This design was run with a modified .lib file in place of the original IHP SG13G2 PDK's. Gate delays, capacitances and power were changed (see the excerpt below), so these are not the results of the original IHP SG13G2. The PDK's .lef, .gds and wire RC files are unchanged.

<file path="config.mk">
export PLATFORM = ihp-sg13g2
export DESIGN_NAME = mar_mem_responder_flat
export DESIGN_NICKNAME = d
export VERILOG_FILES = /design/src/rtl/mar_mem_responder_if.sv /design/src/rtl/mar_mem_responder.sv /design/src/flat_wrapper.sv
export SDC_FILE = /design/constraint.sdc
export NUM_CORES = 2
export LEC_CHECK = 0
export CORE_ASPECT_RATIO = 1.2
export CORE_MARGIN = 35
export CORE_UTILIZATION = 30
export CTS_CLUSTER_SIZE = 5
export DETAILED_ROUTE_END_ITERATION = 8
export DONT_BUFFER_PORTS = 1
export LIB_FILES = /design/modified/sg13g2_stdcell_typ_1p20V_25C.lib
export PLACE_DENSITY = 0.51
export SLEW_MARGIN = 20
export SYNTH_ARGS = -nofsm -noshare
export SYNTH_HDL_FRONTEND = slang
export SYNTH_SLANG_ARGS = --single-unit
</file>
<file path="constraint.sdc">
create_clock -name clk -period 2.8 [get_ports clk]
set_input_delay 0.42 -clock clk [delete_from_list [all_inputs] [get_ports clk]]
set_output_delay 0.42 -clock clk [all_outputs]
set_load 0.005 [all_outputs]
</file>
<file path="src/rtl/mar_mem_responder_if.sv">
// mar_mem_responder_if
// Request/response bundle between a MAR-style requester and the word
// memory responder.
//   req/we/addr/wdata : requester -> responder, sampled only while idle
//   rdata             : registered read data
//   ack               : one-cycle completion pulse
//   busy              : access in flight; new requests are ignored
//   err               : completed access was out of range (only with ack)
interface mar_mem_responder_if;
  logic        req;
  logic        we;
  logic [15:0] addr;
  logic [15:0] wdata;
  logic [15:0] rdata;
  logic        ack;
  logic        busy;
  logic        err;

  modport master (output req, we, addr, wdata, input  rdata, ack, busy, err);
  modport slave  (input  req, we, addr, wdata, output rdata, ack, busy, err);
endinterface

</file>
<file path="src/rtl/mar_mem_responder.sv">
// mar_mem_responder
// Word memory (2**DEPTH_LOG2 x 16) answering single requests after
// WAIT_CYCLES wait states. Request fields are captured on acceptance, so
// the requester may change them freely while busy.
//   clk   : clock, all state on the rising edge
//   rst_n : synchronous active-low reset (memory contents are kept)
//   bus   : slave side of mar_mem_responder_if
module mar_mem_responder #(
  parameter int DEPTH_LOG2  = 8,
  parameter int WAIT_CYCLES = 2
) (
  input  logic                  clk,
  input  logic                  rst_n,
  mar_mem_responder_if.slave    bus
);
  localparam int          DEPTH     = 1 << DEPTH_LOG2;
  localparam logic [3:0]  WAIT_INIT = 4'(WAIT_CYCLES);

  localparam logic [1:0] S_IDLE   = 2'd0;
  localparam logic [1:0] S_WAIT   = 2'd1;
  localparam logic [1:0] S_ACCESS = 2'd2;

  logic [1:0]  r_state;
  logic [3:0]  r_cnt;
  logic        r_we;
  logic [15:0] r_addr;
  logic [15:0] r_wdata;
  logic [15:0] r_rdata;
  logic        r_ack;
  logic        r_busy;
  logic        r_err;

  logic [15:0] r_mem [DEPTH];

  // Any address bit above the array index makes the access out of range.
  logic w_oor;
  assign w_oor = |(r_addr >> DEPTH_LOG2);

  logic w_commit_wr;
  assign w_commit_wr = rst_n && (r_state == S_ACCESS) && r_we && !w_oor;

  always_ff @(posedge clk) begin
    if (!rst_n) begin
      r_state <= S_IDLE;
      r_cnt   <= '0;
      r_rdata <= '0;
      r_ack   <= 1'b0;
      r_busy  <= 1'b0;
      r_err   <= 1'b0;
    end else begin
      // ack/err are single-cycle pulses raised only by ACCESS
      r_ack <= 1'b0;
      r_err <= 1'b0;
      case (r_state)
        S_IDLE: begin
          if (bus.req) begin
            r_we    <= bus.we;
            r_addr  <= bus.addr;
            r_wdata <= bus.wdata;
            r_busy  <= 1'b1;
            if (WAIT_CYCLES == 0) begin
              r_state <= S_ACCESS;
            end else begin
              r_state <= S_WAIT;
              r_cnt   <= WAIT_INIT;
            end
          end
        end
        S_WAIT: begin
          if (r_cnt == 4'd1) r_state <= S_ACCESS;
          else               r_cnt   <= r_cnt - 4'd1;
        end
        S_ACCESS: begin
          r_ack   <= 1'b1;
          r_err   <= w_oor;
          r_busy  <= 1'b0;
          r_state <= S_IDLE;
          if (w_oor)      r_rdata <= '0;
          else if (!r_we) r_rdata <= r_mem[r_addr[DEPTH_LOG2-1:0]];
        end
        default: r_state <= S_IDLE;
      endcase
    end
  end

  // Array has no reset; the write is gated by rst_n so a reset on the
  // ACCESS edge drops the write.
  always_ff @(posedge clk) begin
    if (w_commit_wr) r_mem[r_addr[DEPTH_LOG2-1:0]] <= r_wdata;
  end

  assign bus.rdata = r_rdata;
  assign bus.ack   = r_ack;
  assign bus.busy  = r_busy;
  assign bus.err   = r_err;
endmodule

</file>
<file path="src/flat_wrapper.sv">
// flat-port wrapper written by rule: the top's interface ports become plain ports
module mar_mem_responder_flat 
#(
  parameter int DEPTH_LOG2  = 8,
  parameter int WAIT_CYCLES = 2
)
  (clk, rst_n, bus_req, bus_we, bus_addr, bus_wdata, bus_rdata, bus_ack, bus_busy, bus_err);
  mar_mem_responder_if bus_i ();
  input  logic clk;
  input  logic rst_n;
  input wire logic [$bits(bus_i.req)-1:0] bus_req;
  input wire logic [$bits(bus_i.we)-1:0] bus_we;
  input wire logic [$bits(bus_i.addr)-1:0] bus_addr;
  input wire logic [$bits(bus_i.wdata)-1:0] bus_wdata;
  output wire logic [$bits(bus_i.rdata)-1:0] bus_rdata;
  output wire logic [$bits(bus_i.ack)-1:0] bus_ack;
  output wire logic [$bits(bus_i.busy)-1:0] bus_busy;
  output wire logic [$bits(bus_i.err)-1:0] bus_err;
  assign bus_i.req = bus_req;
  assign bus_i.we = bus_we;
  assign bus_i.addr = bus_addr;
  assign bus_i.wdata = bus_wdata;
  assign bus_rdata = bus_i.rdata;
  assign bus_ack = bus_i.ack;
  assign bus_busy = bus_i.busy;
  assign bus_err = bus_i.err;
  mar_mem_responder #(.DEPTH_LOG2(DEPTH_LOG2), .WAIT_CYCLES(WAIT_CYCLES)) u_core (.clk(clk), .rst_n(rst_n), .bus(bus_i));
endmodule
</file>
<file path="ihp-sg13g2_excerpts/config.mk">
# From ihp-sg13g2/config.mk (excerpt)
# A value set with ?= is a default, which the design's own settings replace.
export DONT_USE_CELLS += \
sg13g2_lgcp_1 \
sg13g2_sighold \
sg13g2_slgcp_1 \
sg13g2_dfrbp_2
export IO_PLACER_V ?= Metal2
export IO_PLACER_H ?= Metal3
export MIN_ROUTING_LAYER    ?= Metal2
export MAX_ROUTING_LAYER    ?= Metal5
</file>
<file path="ihp-sg13g2_excerpts/tech.lef">
# From ihp-sg13g2/lef/sg13g2_tech.lef (excerpt)
LAYER Metal1
  TYPE ROUTING ;
  DIRECTION HORIZONTAL ;
  PITCH 0.42 ;
  WIDTH 0.16 ;
END Metal1
LAYER Metal2
  TYPE ROUTING ;
  DIRECTION VERTICAL ;
  PITCH 0.48 ;
  WIDTH 0.20 ;
END Metal2
LAYER Metal3
  TYPE ROUTING ;
  DIRECTION HORIZONTAL ;
  PITCH 0.42 ;
  WIDTH 0.20 ;
END Metal3
LAYER Metal4
  TYPE ROUTING ;
  DIRECTION VERTICAL ;
  PITCH 0.48 ;
  WIDTH 0.20 ;
END Metal4
LAYER Metal5
  TYPE ROUTING ;
  DIRECTION HORIZONTAL ;
  PITCH 0.42 ;
  WIDTH 0.20 ;
END Metal5
# From ihp-sg13g2/lef/sg13g2_stdcell.lef (excerpt)
SITE CoreSite
  CLASS CORE ;
  SIZE 0.48 BY 3.78 ;
END CoreSite
</file>
<file path="ihp-sg13g2_excerpts/setRC.tcl">
# From ihp-sg13g2/setRC.tcl (excerpt)
# Resistance in kohm and capacitance in pF, per um of wire. Final timing uses extracted values instead.
set_layer_rc -layer Metal2 -resistance 2.53519E-03 -capacitance 1.69121E-04
set_layer_rc -layer Metal3 -resistance 1.54329E-03 -capacitance 1.82832E-04
set_layer_rc -layer Metal4 -resistance 6.31424E-04 -capacitance 1.66454E-04
set_layer_rc -layer Metal5 -resistance 6.84051E-04 -capacitance 8.57431E-05
set_wire_rc -signal -resistance 2.07259E-03 -capacitance 1.73072E-04
set_wire_rc -clock -resistance 2.48603E-03 -capacitance 1.44812E-04
</file>
<file path="ihp-sg13g2_excerpts/modified/cells.lib">
/* modified .lib: these are not the original PDK's values */
/* Excerpt of the modified library that the flow read. Cells: for some kinds of gate, the type with
   the most instances after synthesis. Some cells of the worst setup path after synthesis are
   included. Some of that path's arcs have their delay table, with only the index points near the
   path's slews and loads. Where several tables fit an arc's edges, the slowest sets its delay;
   tables that set no delay on this path are left out. The other tables are samples, cut to their
   first index points. Other cells, attributes and tables are omitted. */
/* /design/modified/sg13g2_stdcell_typ_1p20V_25C.lib (modified) */
library (sg13g2_stdcell_typ_1p20V_25C) {
  delay_model : table_lookup;
  capacitive_load_unit (1,pf);
  leakage_power_unit : "1pW";
  time_unit : "1ns";
  voltage_unit : "1V";
  nom_voltage : 1.2;
  power_lut_template (POWER_7x7ds1) {
    variable_1 : input_transition_time;
    variable_2 : total_output_net_capacitance;
  }
  lu_table_template (TIMING_DELAY_7x7ds1) {
    variable_1 : input_net_transition;
    variable_2 : total_output_net_capacitance;
  }
  power_lut_template (passive_POWER_7x1ds1) {
    variable_1 : input_transition_time;
  }
  cell (sg13g2_a22oi_1) {
    area : 10.8486;
    cell_leakage_power : 231.905;
    pin (Y) {
      direction : "output";
      function : "!((A1*A2)+(B1*B2))";
      timing () {
        related_pin : "A1";
        timing_sense : negative_unate;
        timing_type : combinational;
        cell_rise (TIMING_DELAY_7x7ds1) {
          index_1 ("0.0186, 0.0966, 0.174");
          index_2 ("0.001, 0.0234");
          values ( \
            "0.0540753, 0.18555", \
            "0.082028, 0.218856", \
            "0.0986505, 0.246579" \
          );
        }
      }
    }
    pin (A1) {
      direction : "input";
      capacitance : 0.00391055;
      rise_capacitance : 0.00388152;
      fall_capacitance : 0.00393958;
    }
    pin (A2) {
      direction : "input";
      capacitance : 0.00390057;
      rise_capacitance : 0.0039653;
      fall_capacitance : 0.00383586;
    }
    pin (B1) {
      direction : "input";
      capacitance : 0.00382772;
      rise_capacitance : 0.00400056;
      fall_capacitance : 0.00365488;
    }
    pin (B2) {
      direction : "input";
      capacitance : 0.00379939;
      rise_capacitance : 0.00387928;
      fall_capacitance : 0.00371952;
    }
  }
  cell (sg13g2_and2_1) {
    area : 9.072;
    cell_leakage_power : 166.508;
    pin (X) {
      direction : "output";
      function : "(A*B)";
      timing () {
        related_pin : "B";
        timing_sense : positive_unate;
        timing_type : combinational;
        cell_rise (TIMING_DELAY_7x7ds1) {
          index_1 ("0.0186, 0.0966, 0.174");
          index_2 ("0.001, 0.0234, 0.039");
          values ( \
            "0.0474791, 0.0936037, 0.122809", \
            "0.0681939, 0.114847, 0.14409", \
            "0.0823162, 0.129772, 0.159053" \
          );
        }
      }
    }
    pin (A) {
      direction : "input";
      capacitance : 0.00277139;
      rise_capacitance : 0.00277336;
      fall_capacitance : 0.00276941;
    }
    pin (B) {
      direction : "input";
      capacitance : 0.00276437;
      rise_capacitance : 0.00282256;
      fall_capacitance : 0.00270619;
    }
  }
  cell (sg13g2_buf_4) {
    area : 14.5152;
    pin (X) {
      direction : "output";
      function : "A";
      timing () {
        related_pin : "A";
        timing_sense : positive_unate;
        timing_type : combinational;
        cell_fall (TIMING_DELAY_7x7ds1) {
          index_1 ("0.0186, 0.0966");
          index_2 ("0.001, 0.0936");
          values ( \
            "0.0524535, 0.106383", \
            "0.0838699, 0.138646" \
          );
        }
      }
    }
    pin (A) {
      direction : "input";
      capacitance : 0.00418343;
      rise_capacitance : 0.0043609;
      fall_capacitance : 0.00400597;
    }
  }
  cell (sg13g2_buf_8) {
    area : 23.5872;
    cell_leakage_power : 755.032;
    pin (X) {
      direction : "output";
      function : "A";
      timing () {
        related_pin : "A";
        timing_sense : positive_unate;
        timing_type : combinational;
        cell_rise (TIMING_DELAY_7x7ds1) {
          index_1 ("0.0186, 0.0966");
          index_2 ("0.001, 0.1872, 0.312");
          values ( \
            "0.0469311, 0.108117, 0.144966", \
            "0.0786899, 0.140864, 0.177587" \
          );
        }
      }
      internal_power () {
        related_pin : "A";
        rise_power (POWER_7x7ds1) {
          index_1 ("0.0186, 0.0966");
          index_2 ("0.001, 0.1872");
          values ( \
            "0.0520375, 0.0579889", \
            "0.0510124, 0.0551306" \
          );
        }
      }
    }
    pin (A) {
      direction : "input";
      capacitance : 0.00967933;
      rise_capacitance : 0.009841;
      fall_capacitance : 0.00951767;
    }
  }
  cell (sg13g2_dfrbpq_1) {
    area : 48.9888;
    cell_leakage_power : 658.566;
    pin (Q) {
      direction : "output";
      function : "IQ";
      timing () {
        related_pin : "CLK";
        timing_sense : non_unate;
        timing_type : rising_edge;
        cell_rise (TIMING_DELAY_7x7ds1) {
          index_1 ("0.0186, 0.0966");
          index_2 ("0.001, 0.0234, 0.039");
          values ( \
            "0.109418, 0.155089, 0.18541", \
            "0.135718, 0.181791, 0.212194" \
          );
        }
      }
    }
    pin (CLK) {
      direction : "input";
      capacitance : 0.00304665;
      rise_capacitance : 0.00326629;
      fall_capacitance : 0.0027904;
      internal_power () {
        rise_power (passive_POWER_7x1ds1) {
          index_1 ("0.0186, 0.0966, 0.174");
          values ( \
            "0.019111, 0.0184427, 0.0184883" \
          );
        }
      }
    }
    pin (D) {
      direction : "input";
      capacitance : 0.00156158;
      rise_capacitance : 0.00155048;
      fall_capacitance : 0.00157269;
    }
    pin (RESET_B) {
      direction : "input";
      capacitance : 0.00559533;
      rise_capacitance : 0.00560625;
      fall_capacitance : 0.00558622;
    }
    ff (IQ,IQN) {
      clear : "RESET_B'";
      clocked_on : "CLK";
      next_state : "D";
    }
  }
  cell (sg13g2_inv_1) {
    area : 5.4432;
    cell_leakage_power : 93.8748;
    pin (Y) {
      direction : "output";
      function : "!(A)";
      timing () {
        related_pin : "A";
        timing_sense : negative_unate;
        timing_type : combinational;
        cell_rise (TIMING_DELAY_7x7ds1) {
          index_1 ("0.0186, 0.0966");
          index_2 ("0.001, 0.0234, 0.039");
          values ( \
            "0.0195365, 0.0806521, 0.12173", \
            "0.0378417, 0.12101, 0.163725" \
          );
        }
      }
    }
    pin (A) {
      direction : "input";
      capacitance : 0.00329757;
      rise_capacitance : 0.00335708;
      fall_capacitance : 0.00323807;
    }
  }
  cell (sg13g2_mux2_1) {
    area : 18.144;
    cell_leakage_power : 367.045;
    pin (X) {
      direction : "output";
      function : "(!S*A0)+(S*A1)";
      timing () {
        related_pin : "S";
        timing_sense : negative_unate;
        timing_type : combinational;
        when : "(A0 * !A1)";
        cell_fall (TIMING_DELAY_7x7ds1) {
          index_1 ("0.0186, 0.0966");
          index_2 ("0.001, 0.0234");
          values ( \
            "0.0831642, 0.12281", \
            "0.103195, 0.142798" \
          );
        }
      }
      internal_power () {
        related_pin : "S";
        rise_power (POWER_7x7ds1) {
          index_1 ("0.0186, 0.0966, 0.174");
          index_2 ("0.001, 0.0234");
          values ( \
            "0.0134336, 0.0139969", \
            "0.0132984, 0.0138332", \
            "0.0132523, 0.0136822" \
          );
        }
      }
    }
    pin (A0) {
      direction : "input";
      capacitance : 0.00364252;
      rise_capacitance : 0.00369814;
      fall_capacitance : 0.00358688;
    }
    pin (A1) {
      direction : "input";
      capacitance : 0.00377884;
      rise_capacitance : 0.00383424;
      fall_capacitance : 0.00372344;
    }
    pin (S) {
      direction : "input";
      capacitance : 0.00661591;
      rise_capacitance : 0.00667653;
      fall_capacitance : 0.00655528;
    }
  }
  cell (sg13g2_nand2_1) {
    area : 7.2576;
    cell_leakage_power : 125.118;
    pin (Y) {
      direction : "output";
      function : "!(A*B)";
    }
    pin (A) {
      direction : "input";
      capacitance : 0.00378057;
      rise_capacitance : 0.00383521;
      fall_capacitance : 0.00372593;
    }
    pin (B) {
      direction : "input";
      capacitance : 0.00390134;
      rise_capacitance : 0.0040558;
      fall_capacitance : 0.00374686;
    }
  }
  cell (sg13g2_nand3_1) {
    area : 9.072;
    pin (Y) {
      direction : "output";
      function : "!(A*B*C)";
      timing () {
        related_pin : "C";
        timing_sense : negative_unate;
        timing_type : combinational;
        cell_fall (TIMING_DELAY_7x7ds1) {
          index_1 ("0.0186, 0.0966");
          index_2 ("0.001, 0.0234, 0.039");
          values ( \
            "0.0542935, 0.182887, 0.271171", \
            "0.0787483, 0.212575, 0.301331" \
          );
        }
      }
    }
    pin (A) {
      direction : "input";
      capacitance : 0.0037725;
      rise_capacitance : 0.00381962;
      fall_capacitance : 0.00372538;
    }
    pin (B) {
      direction : "input";
      capacitance : 0.00394243;
      rise_capacitance : 0.00408053;
      fall_capacitance : 0.00380433;
    }
    pin (C) {
      direction : "input";
      capacitance : 0.00390271;
      rise_capacitance : 0.00406133;
      fall_capacitance : 0.0037441;
    }
  }
  cell (sg13g2_nor2_1) {
    area : 7.2576;
    cell_leakage_power : 67.168;
    pin (Y) {
      direction : "output";
      function : "!(A+B)";
    }
    pin (A) {
      direction : "input";
      capacitance : 0.00437858;
      rise_capacitance : 0.00433754;
      fall_capacitance : 0.00441962;
    }
    pin (B) {
      direction : "input";
      capacitance : 0.00420345;
      rise_capacitance : 0.00430959;
      fall_capacitance : 0.00409729;
    }
  }
  cell (sg13g2_nor2_2) {
    area : 10.8864;
    pin (Y) {
      direction : "output";
      function : "!(A+B)";
      timing () {
        related_pin : "B";
        timing_sense : negative_unate;
        timing_type : combinational;
        cell_rise (TIMING_DELAY_7x7ds1) {
          index_1 ("0.0186, 0.0966, 0.174");
          index_2 ("0.001, 0.0234");
          values ( \
            "0.019879, 0.063563", \
            "0.0330143, 0.0852749", \
            "0.0397734, 0.103432" \
          );
        }
      }
    }
    pin (A) {
      direction : "input";
      capacitance : 0.00835678;
      rise_capacitance : 0.00829094;
      fall_capacitance : 0.00842262;
    }
    pin (B) {
      direction : "input";
      capacitance : 0.00807022;
      rise_capacitance : 0.00828161;
      fall_capacitance : 0.00785881;
    }
  }
  cell (sg13g2_nor3_2) {
    area : 16.3296;
    pin (Y) {
      direction : "output";
      function : "!(A+B+C)";
      timing () {
        related_pin : "B";
        timing_sense : negative_unate;
        timing_type : combinational;
        cell_rise (TIMING_DELAY_7x7ds1) {
          index_1 ("0.0186, 0.0966");
          index_2 ("0.001, 0.0468");
          values ( \
            "0.0414064, 0.172413", \
            "0.0571159, 0.191032" \
          );
        }
      }
    }
    pin (A) {
      direction : "input";
      capacitance : 0.00829395;
      rise_capacitance : 0.00819923;
      fall_capacitance : 0.00838868;
    }
    pin (B) {
      direction : "input";
      capacitance : 0.00828259;
      rise_capacitance : 0.00828022;
      fall_capacitance : 0.00828495;
    }
    pin (C) {
      direction : "input";
      capacitance : 0.00802346;
      rise_capacitance : 0.00827014;
      fall_capacitance : 0.00777678;
    }
  }
  cell (sg13g2_o21ai_1) {
    area : 9.072;
    cell_leakage_power : 130.439;
    pin (Y) {
      direction : "output";
      function : "!((A1+A2)*B1)";
      timing () {
        related_pin : "A1";
        timing_sense : negative_unate;
        timing_type : combinational;
        cell_rise (TIMING_DELAY_7x7ds1) {
          index_1 ("0.0186, 0.0966, 0.174");
          index_2 ("0.001, 0.0234");
          values ( \
            "0.0648363, 0.216918", \
            "0.0924879, 0.248351", \
            "0.110467, 0.275252" \
          );
        }
      }
    }
    pin (A1) {
      direction : "input";
      capacitance : 0.00485503;
      rise_capacitance : 0.00498842;
      fall_capacitance : 0.00472164;
    }
    pin (A2) {
      direction : "input";
      capacitance : 0.00481046;
      rise_capacitance : 0.00507966;
      fall_capacitance : 0.00454127;
    }
    pin (B1) {
      direction : "input";
      capacitance : 0.00462187;
      rise_capacitance : 0.00475145;
      fall_capacitance : 0.00449228;
    }
  }
  cell (sg13g2_or2_1) {
    area : 9.072;
    cell_leakage_power : 90.767;
    pin (X) {
      direction : "output";
      function : "(A+B)";
      timing () {
        related_pin : "A";
        timing_sense : positive_unate;
        timing_type : combinational;
        cell_rise (TIMING_DELAY_7x7ds1) {
          index_1 ("0.0186, 0.0966, 0.174");
          index_2 ("0.001, 0.0234");
          values ( \
            "0.0484754, 0.105213", \
            "0.0804361, 0.137624", \
            "0.101047, 0.158983" \
          );
        }
      }
    }
    pin (A) {
      direction : "input";
      capacitance : 0.00301187;
      rise_capacitance : 0.00300035;
      fall_capacitance : 0.00302339;
    }
    pin (B) {
      direction : "input";
      capacitance : 0.00280249;
      rise_capacitance : 0.00286573;
      fall_capacitance : 0.00273923;
    }
  }
  cell (sg13g2_tiehi) {
    area : 7.2576;
    cell_leakage_power : 87.6798;
    pin (L_HI) {
      direction : "output";
      function : "1";
    }
  }
  cell (sg13g2_xnor2_1) {
    area : 14.5152;
    cell_leakage_power : 206.453;
    pin (Y) {
      direction : "output";
      function : "!(A^B)";
      timing () {
        related_pin : "A";
        timing_sense : non_unate;
        timing_type : combinational;
        cell_rise (TIMING_DELAY_7x7ds1) {
          index_1 ("0.0186, 0.0966, 0.174");
          index_2 ("0.001, 0.0234, 0.039");
          values ( \
            "0.0375333, 0.128626, 0.190679", \
            "0.0565371, 0.150822, 0.213127", \
            "0.0683426, 0.169993, 0.232836" \
          );
        }
      }
    }
    pin (A) {
      direction : "input";
      capacitance : 0.00730833;
      rise_capacitance : 0.00735147;
      fall_capacitance : 0.00726518;
    }
    pin (B) {
      direction : "input";
      capacitance : 0.0066148;
      rise_capacitance : 0.00664249;
      fall_capacitance : 0.00658711;
    }
  }
}
</file>
# results with the modified .lib
## Use of the excerpt's cells after synthesis

Instances and area:

| cell type | number | total area (um^2) |
|---|---|---|
| mux2_1 | 4368 | 79253.0 |
| dfrbpq_1 | 4162 | 203891.4 |
| buf_8 | 519 | 12241.8 |
| buf_4 | 331 | 4804.5 |
| nor2_1 | 320 | 2322.4 |
| nand2_1 | 224 | 1625.7 |
| o21ai_1 | 176 | 1596.7 |
| a22oi_1 | 174 | 1887.7 |
| nand3_1 | 111 | 1007.0 |
| nor2_2 | 50 | 544.3 |
| and2_1 | 48 | 435.5 |
| or2_1 | 27 | 244.9 |
| inv_1 | 17 | 92.5 |
| nor3_2 | 2 | 32.7 |
| xnor2_1 | 2 | 29.0 |
| tiehi | 1 | 7.3 |
| types not in the excerpt (23) | 2217 | 48709.4 |
| all cells | 12749 | 358725.7 |

## Worst setup path after synthesis, arc by arc

No wires, ideal clock.

| launch | value |
|---|---|
| path kind | input port to flip-flop |
| input arrival | 0.4200 ns |

Arc by arc:

| cell type | arc | transitions | input slew (ns) | load (pF) | cell delay (ns) |
|---|---|---|---|---|---|
| buf_2 | A->X | rise->rise | 0.0000 | 0.0163 | 0.0592 |
| nand3b_1 | B->Y | rise->fall | 0.0369 | 0.0040 | 0.0766 |
| buf_4 | A->X | fall->fall | 0.0592 | 0.0364 | 0.0896 |
| nor3_2 | B->Y | fall->rise | 0.0363 | 0.0068 | 0.0615 |
| and2_1 | B->X | rise->rise | 0.0512 | 0.0098 | 0.0744 |
| buf_8 | A->X | rise->rise | 0.0370 | 0.0282 | 0.0634 |
| nand3_1 | C->Y | rise->fall | 0.0238 | 0.0040 | 0.0732 |
| buf_4 | A->X | fall->fall | 0.0612 | 0.0422 | 0.0938 |
| buf_16 | A->X | fall->fall | 0.0398 | 0.0786 | 0.0731 |
| nor2_2 | B->Y | fall->rise | 0.0262 | 0.0098 | 0.0387 |
| buf_8 | A->X | rise->rise | 0.0409 | 0.0499 | 0.0721 |
| buf_8 | A->X | rise->rise | 0.0326 | 0.0668 | 0.0743 |
| mux2_1 | S->X | rise->fall | 0.0392 | 0.0016 | 0.0895 |

| end of the path | value |
|---|---|
| arrival | 1.3595 ns |
| data required time | 2.7176 ns |
| path slack | 1.3581 ns |

# results with the modified .lib
==> results by group <==
Status
  – Run status: finished with violations
  – Failing checks: max-fanout violations

Placed design
  – GPL Wtd Cong: about 0.5
  – Dpl ws: -0.0733 ns
  – Buffers on Ports: 0
  – Placement Cell Area: just under 0.4 mm^2
  – HPWL after DPL: a little under 800 mm

Setup path
  – Required time at the endpoint of the critical path: roughly 3.3 ns
  – Setup Crit Path Kind: reg -> reg
  – Buf/Inv on CP: 3
  – Crit. End Element: flop
  – Slowest-stage cell, CP: a221oi_1
  – Worst-path fanout max: 8
  – CP Cell Sequence: buf_4 -> buf_1 -> buf_1 -> mux4_1 -> mux2_1 -> a221oi_1 -> a221oi_1 -> a21oi_2 -> nor2_1 -> or3_1
  – Crit path DAT: between 3 and 4 ns
  – Max stage delay on crit path: 0.43 ns
  – Cell family with most CP delay: compound AO/OA/AOI/OAI gates
  – Startpoint Class: flop

Cells and area
  – Fin area: approximately 0.44 mm^2
  – Layout net count: 18835
  – Area growth syn-to-layout: 21.9%
  – Fill cells: around 71000
  – Share of cells above drive strength 1: 0.103

Detailed routing
  – Vias per cell: ~6.4
  – 1st-pass router iterations: 5
  – Starting DRT DRC Count: roughly 9000
  – Drc violations: 0
  – Post-Route WL: approximately 1000 mm
  – Via Count: 121701
  – Routed WL per cell: 52.7 um
  – DRT antenna net count: 0

Yosys
  – Seq/Total Area, Yosys: 0.568
  – Synth warnings: 1
  – Post-Syn Instances: around 13000
  – Yosys reg bits: 4162
  – Post-synthesis cell area: 0.359 mm^2
  – Post-synthesis cell type count: 39
  – Mean post-synth cell area: ~28 um^2

Floorplan
  – Chip Width: 1.07 mm
  – Tap cell count: 0
  – Initial Util: 0.301
  – Die height: roughly 1.3 mm
  – FP Rows: around 320
  – Core Box Area: between 1 and 1.5 mm^2
  – Top-Level Pins: between 50 and 60
  – Die area: 1.35 mm^2

Power and ir drop
  – Static leakage: approximately 75000 nW
  – Peak VDD IR: 10.3 mV
  – Power Dens Cells: 620 mW/mm^2

Worst hold path
  – Hold Path Class: reg -> reg

Timing
  – Pins Over Slew Limit: 0
  – Post-route setup slack: 0.130 ns
  – Final Hold Viols: 0
  – Worst Tran Pin Value: 0.865 ns
  – Part of the cycle the worst path needs: 0.954
  – Skew final: between 0.04 and 0.05 ns
  – Max-fanout violation count: 9
  – RSZ-0062 raised after global routing: no
  – Worst rel slew slack: 0.655
  – Setup-failing EPs final: 0
  – Tmin final: around 2.7 ns
  – Max Clk Rate: roughly 370 MHz

CTS
  – Clk Latency, worst-skew pair: between 0.5 and 0.6 ns
  – TritonCTS clock tree: done
  – # H-tree levels: 7
  – Clock Pin Slew Worst Setup and Hold Paths: 0.02 ns
  – # clock sinks: around 4200
  – CTS max path bufs: 5
  – Cts bufs inserted: a little over 1000
  – Root buffer cell: buf_16

GRT
  – Largest net degree at the start of global routing: 17
  – GRT Overall Usage: 0.0915
  – Total gr overflow: 0
  – Number of global-route vias before repair: between 100k and 150k
  – Initial antenna violation count: 94
  – First-pass GRT wire length: between 1000 and 1500 mm

Flow run
  – Max-Cap Viols: 0
==> flip-flops by register name, indices dropped and copies added, names as in the netlist, named ones only <==
name,cells
u_core.r_mem,4096
u_core.bus.busy,1
u_core.bus.err,1
u_core.r_we,1
u_core.r_state,2
u_core.bus.rdata,16
u_core.bus.ack,1
u_core.r_wdata,16
u_core.r_cnt,4
u_core.r_addr,16
==> placed cells by master (no fill, tap or decap), types with 3 or more instances in the layout <==
cell / netlist / final
mux2_1: 4368 / 4368
tiehi: 1 / 4162
dfrbpq_1: 4162 / 4161
buf_1: 515 / 1535
buf_16: 13 / 1093
mux4_1: 966 / 966
buf_2: 130 / 517
nor2_1: 320 / 319
nand2_1: 224 / 224
o21ai_1: 176 / 176
a22oi_1: 174 / 174
buf_4: 331 / 172
nand2b_1: 150 / 150
nand3_1: 111 / 111
a221oi_1: 93 / 93
a21oi_1: 85 / 83
buf_8: 519 / 78
dlygate4sd3_1: 0 / 64
nor3_1: 57 / 57
nand4_1: 52 / 52
nor2_2: 50 / 51
and2_1: 48 / 48
nor4_1: 39 / 39
antennanp: 0 / 30
nor2b_1: 29 / 29
or2_1: 27 / 27
a21o_1: 27 / 27
inv_1: 17 / 17
nand2_2: 13 / 13
or4_1: 10 / 10
and4_1: 9 / 9
or3_1: 8 / 8
and3_1: 6 / 6
nand3b_1: 3 / 3
nor4_2: 3 / 3
nor2b_2: 3 / 3
inv_2: 3 / 3
==> final timing paths <==
kind	slack (ns)	startpoint	endpoint	depth (start not counted)
hold reg to reg	0.21	u_core.r_mem[229][12]	u_core.r_mem[229][12]	1
setup reg to reg	0.13	flop	u_core.bus.rdata[12]	10
setup / recovery	0.13	flop	u_core.bus.rdata[12]	10
hold / removal	0.21	u_core.r_mem[229][12]	u_core.r_mem[229][12]	1
==> stage by stage <==
stage / utilization / hold WS [ns] / std cells / total power [mW] / TNS (ns)
floorplan: - / 0.197 / 16910 / 159 / 0
global placement: 0.324 / 0.203 / 17701 / 167 / -0.155
detailed placement: 0.324 / 0.204 / 17701 / 167 / -0.123
CTS: 0.367 / 0.0290 / 18856 / 271 / 0
global route: 0.367 / 0.00158 / 18875 / 275 / 0
finish: 0.367 / 0.206 / 18891 / 271 / 0
==> metal layers <==
layer,GRT usage,routed length [um],vias up
Metal5,0.000687,3640,-
Metal1,-,-,59376
Metal3,0.150,444000,3257
Metal2,0.217,504000,58901
Metal4,0.00406,43800,167
==> what timing repair did <==
action                                  CTS  global route
gates cloned                              0             0
gates resized for setup                   2            11
setup buffers                             0             2
hold buffers                             61             3
endpoints found under the setup margin    2             6
endpoints found under the hold margin    50             5
pin swaps                                 1             9
==> layout make-up <==
cell class	count	area (um^2)	area share
flip-flops and latches	4162	204000	0.466
diodes	30	163	0.000373
clock buffers	1094	49600	0.113
inverters	20	114	0.000261
multi-input cells	7058	132000	0.302
repair buffers	2365	21200	0.0484
tie cells	4162	30200	0.0691
==> Yosys cell counts <==
cell type     n  area [um^2]
nor2b_2       3         38.1
or2_1        27          245
inv_2         3         21.8
buf_4       331         4800
mux2_1     4368        79300
or3_1         8          102
buf_8       519        12200
buf_16       13          590
buf_1       515         3740
and3_2        1         12.7
and3_1        6         76.2
and2_1       48          435
nor2_1      320         2320
and4_1        9          131
nand2b_2      2         29.0
nor4_2        3         65.3
a22oi_1     174         1890
xnor2_1       2         29.0
mux4_1      966        36800
nand3_1     111         1010
nor2b_1      29          263
nor2_2       50          544
or4_1        10          145
buf_2       130         1180
nor4_1       39          425
tiehi         1         7.26
a21o_1       27          343
nand2_1     224         1630
inv_1        17         92.5
o21ai_1     176         1600
nand3b_1      3         38.1
nor3_2        2         32.7
nand2_2      13          142
a21oi_1      85          771
dfrbpq_1   4162       204000
nand4_1      52          566
nand2b_1    150         1360
nor3_1       57          517
a221oi_1     93         1350
==> report_power, final <==
| group | internal [mW] | total [mW] | switching [mW] |
|---|---|---|---|
| registers | 140 | 140 | 0.373 |
| clock network | 79.9 | 105 | 25.2 |
| logic | 12.4 | 25.8 | 13.4 |
| total | 232 | 271 | 39.0 |
==> logic make-up (layout without fill, tap and decap cells) <==
logic type                after synthesis  after routing  share of synthesized area
xor gates and xnor gates                2              2                  0.0000809
DFF                                  4162           4162                      0.568
and+or+nand+nor                      1167           1167                     0.0282
other                                   1           4192                  0.0000202
muxes                                5334           5334                      0.324
AOI/OAI and AO/OA                     555            555                     0.0166
buffers and inverters                1528           3479                     0.0632
(Power assumes the default switching activity.)
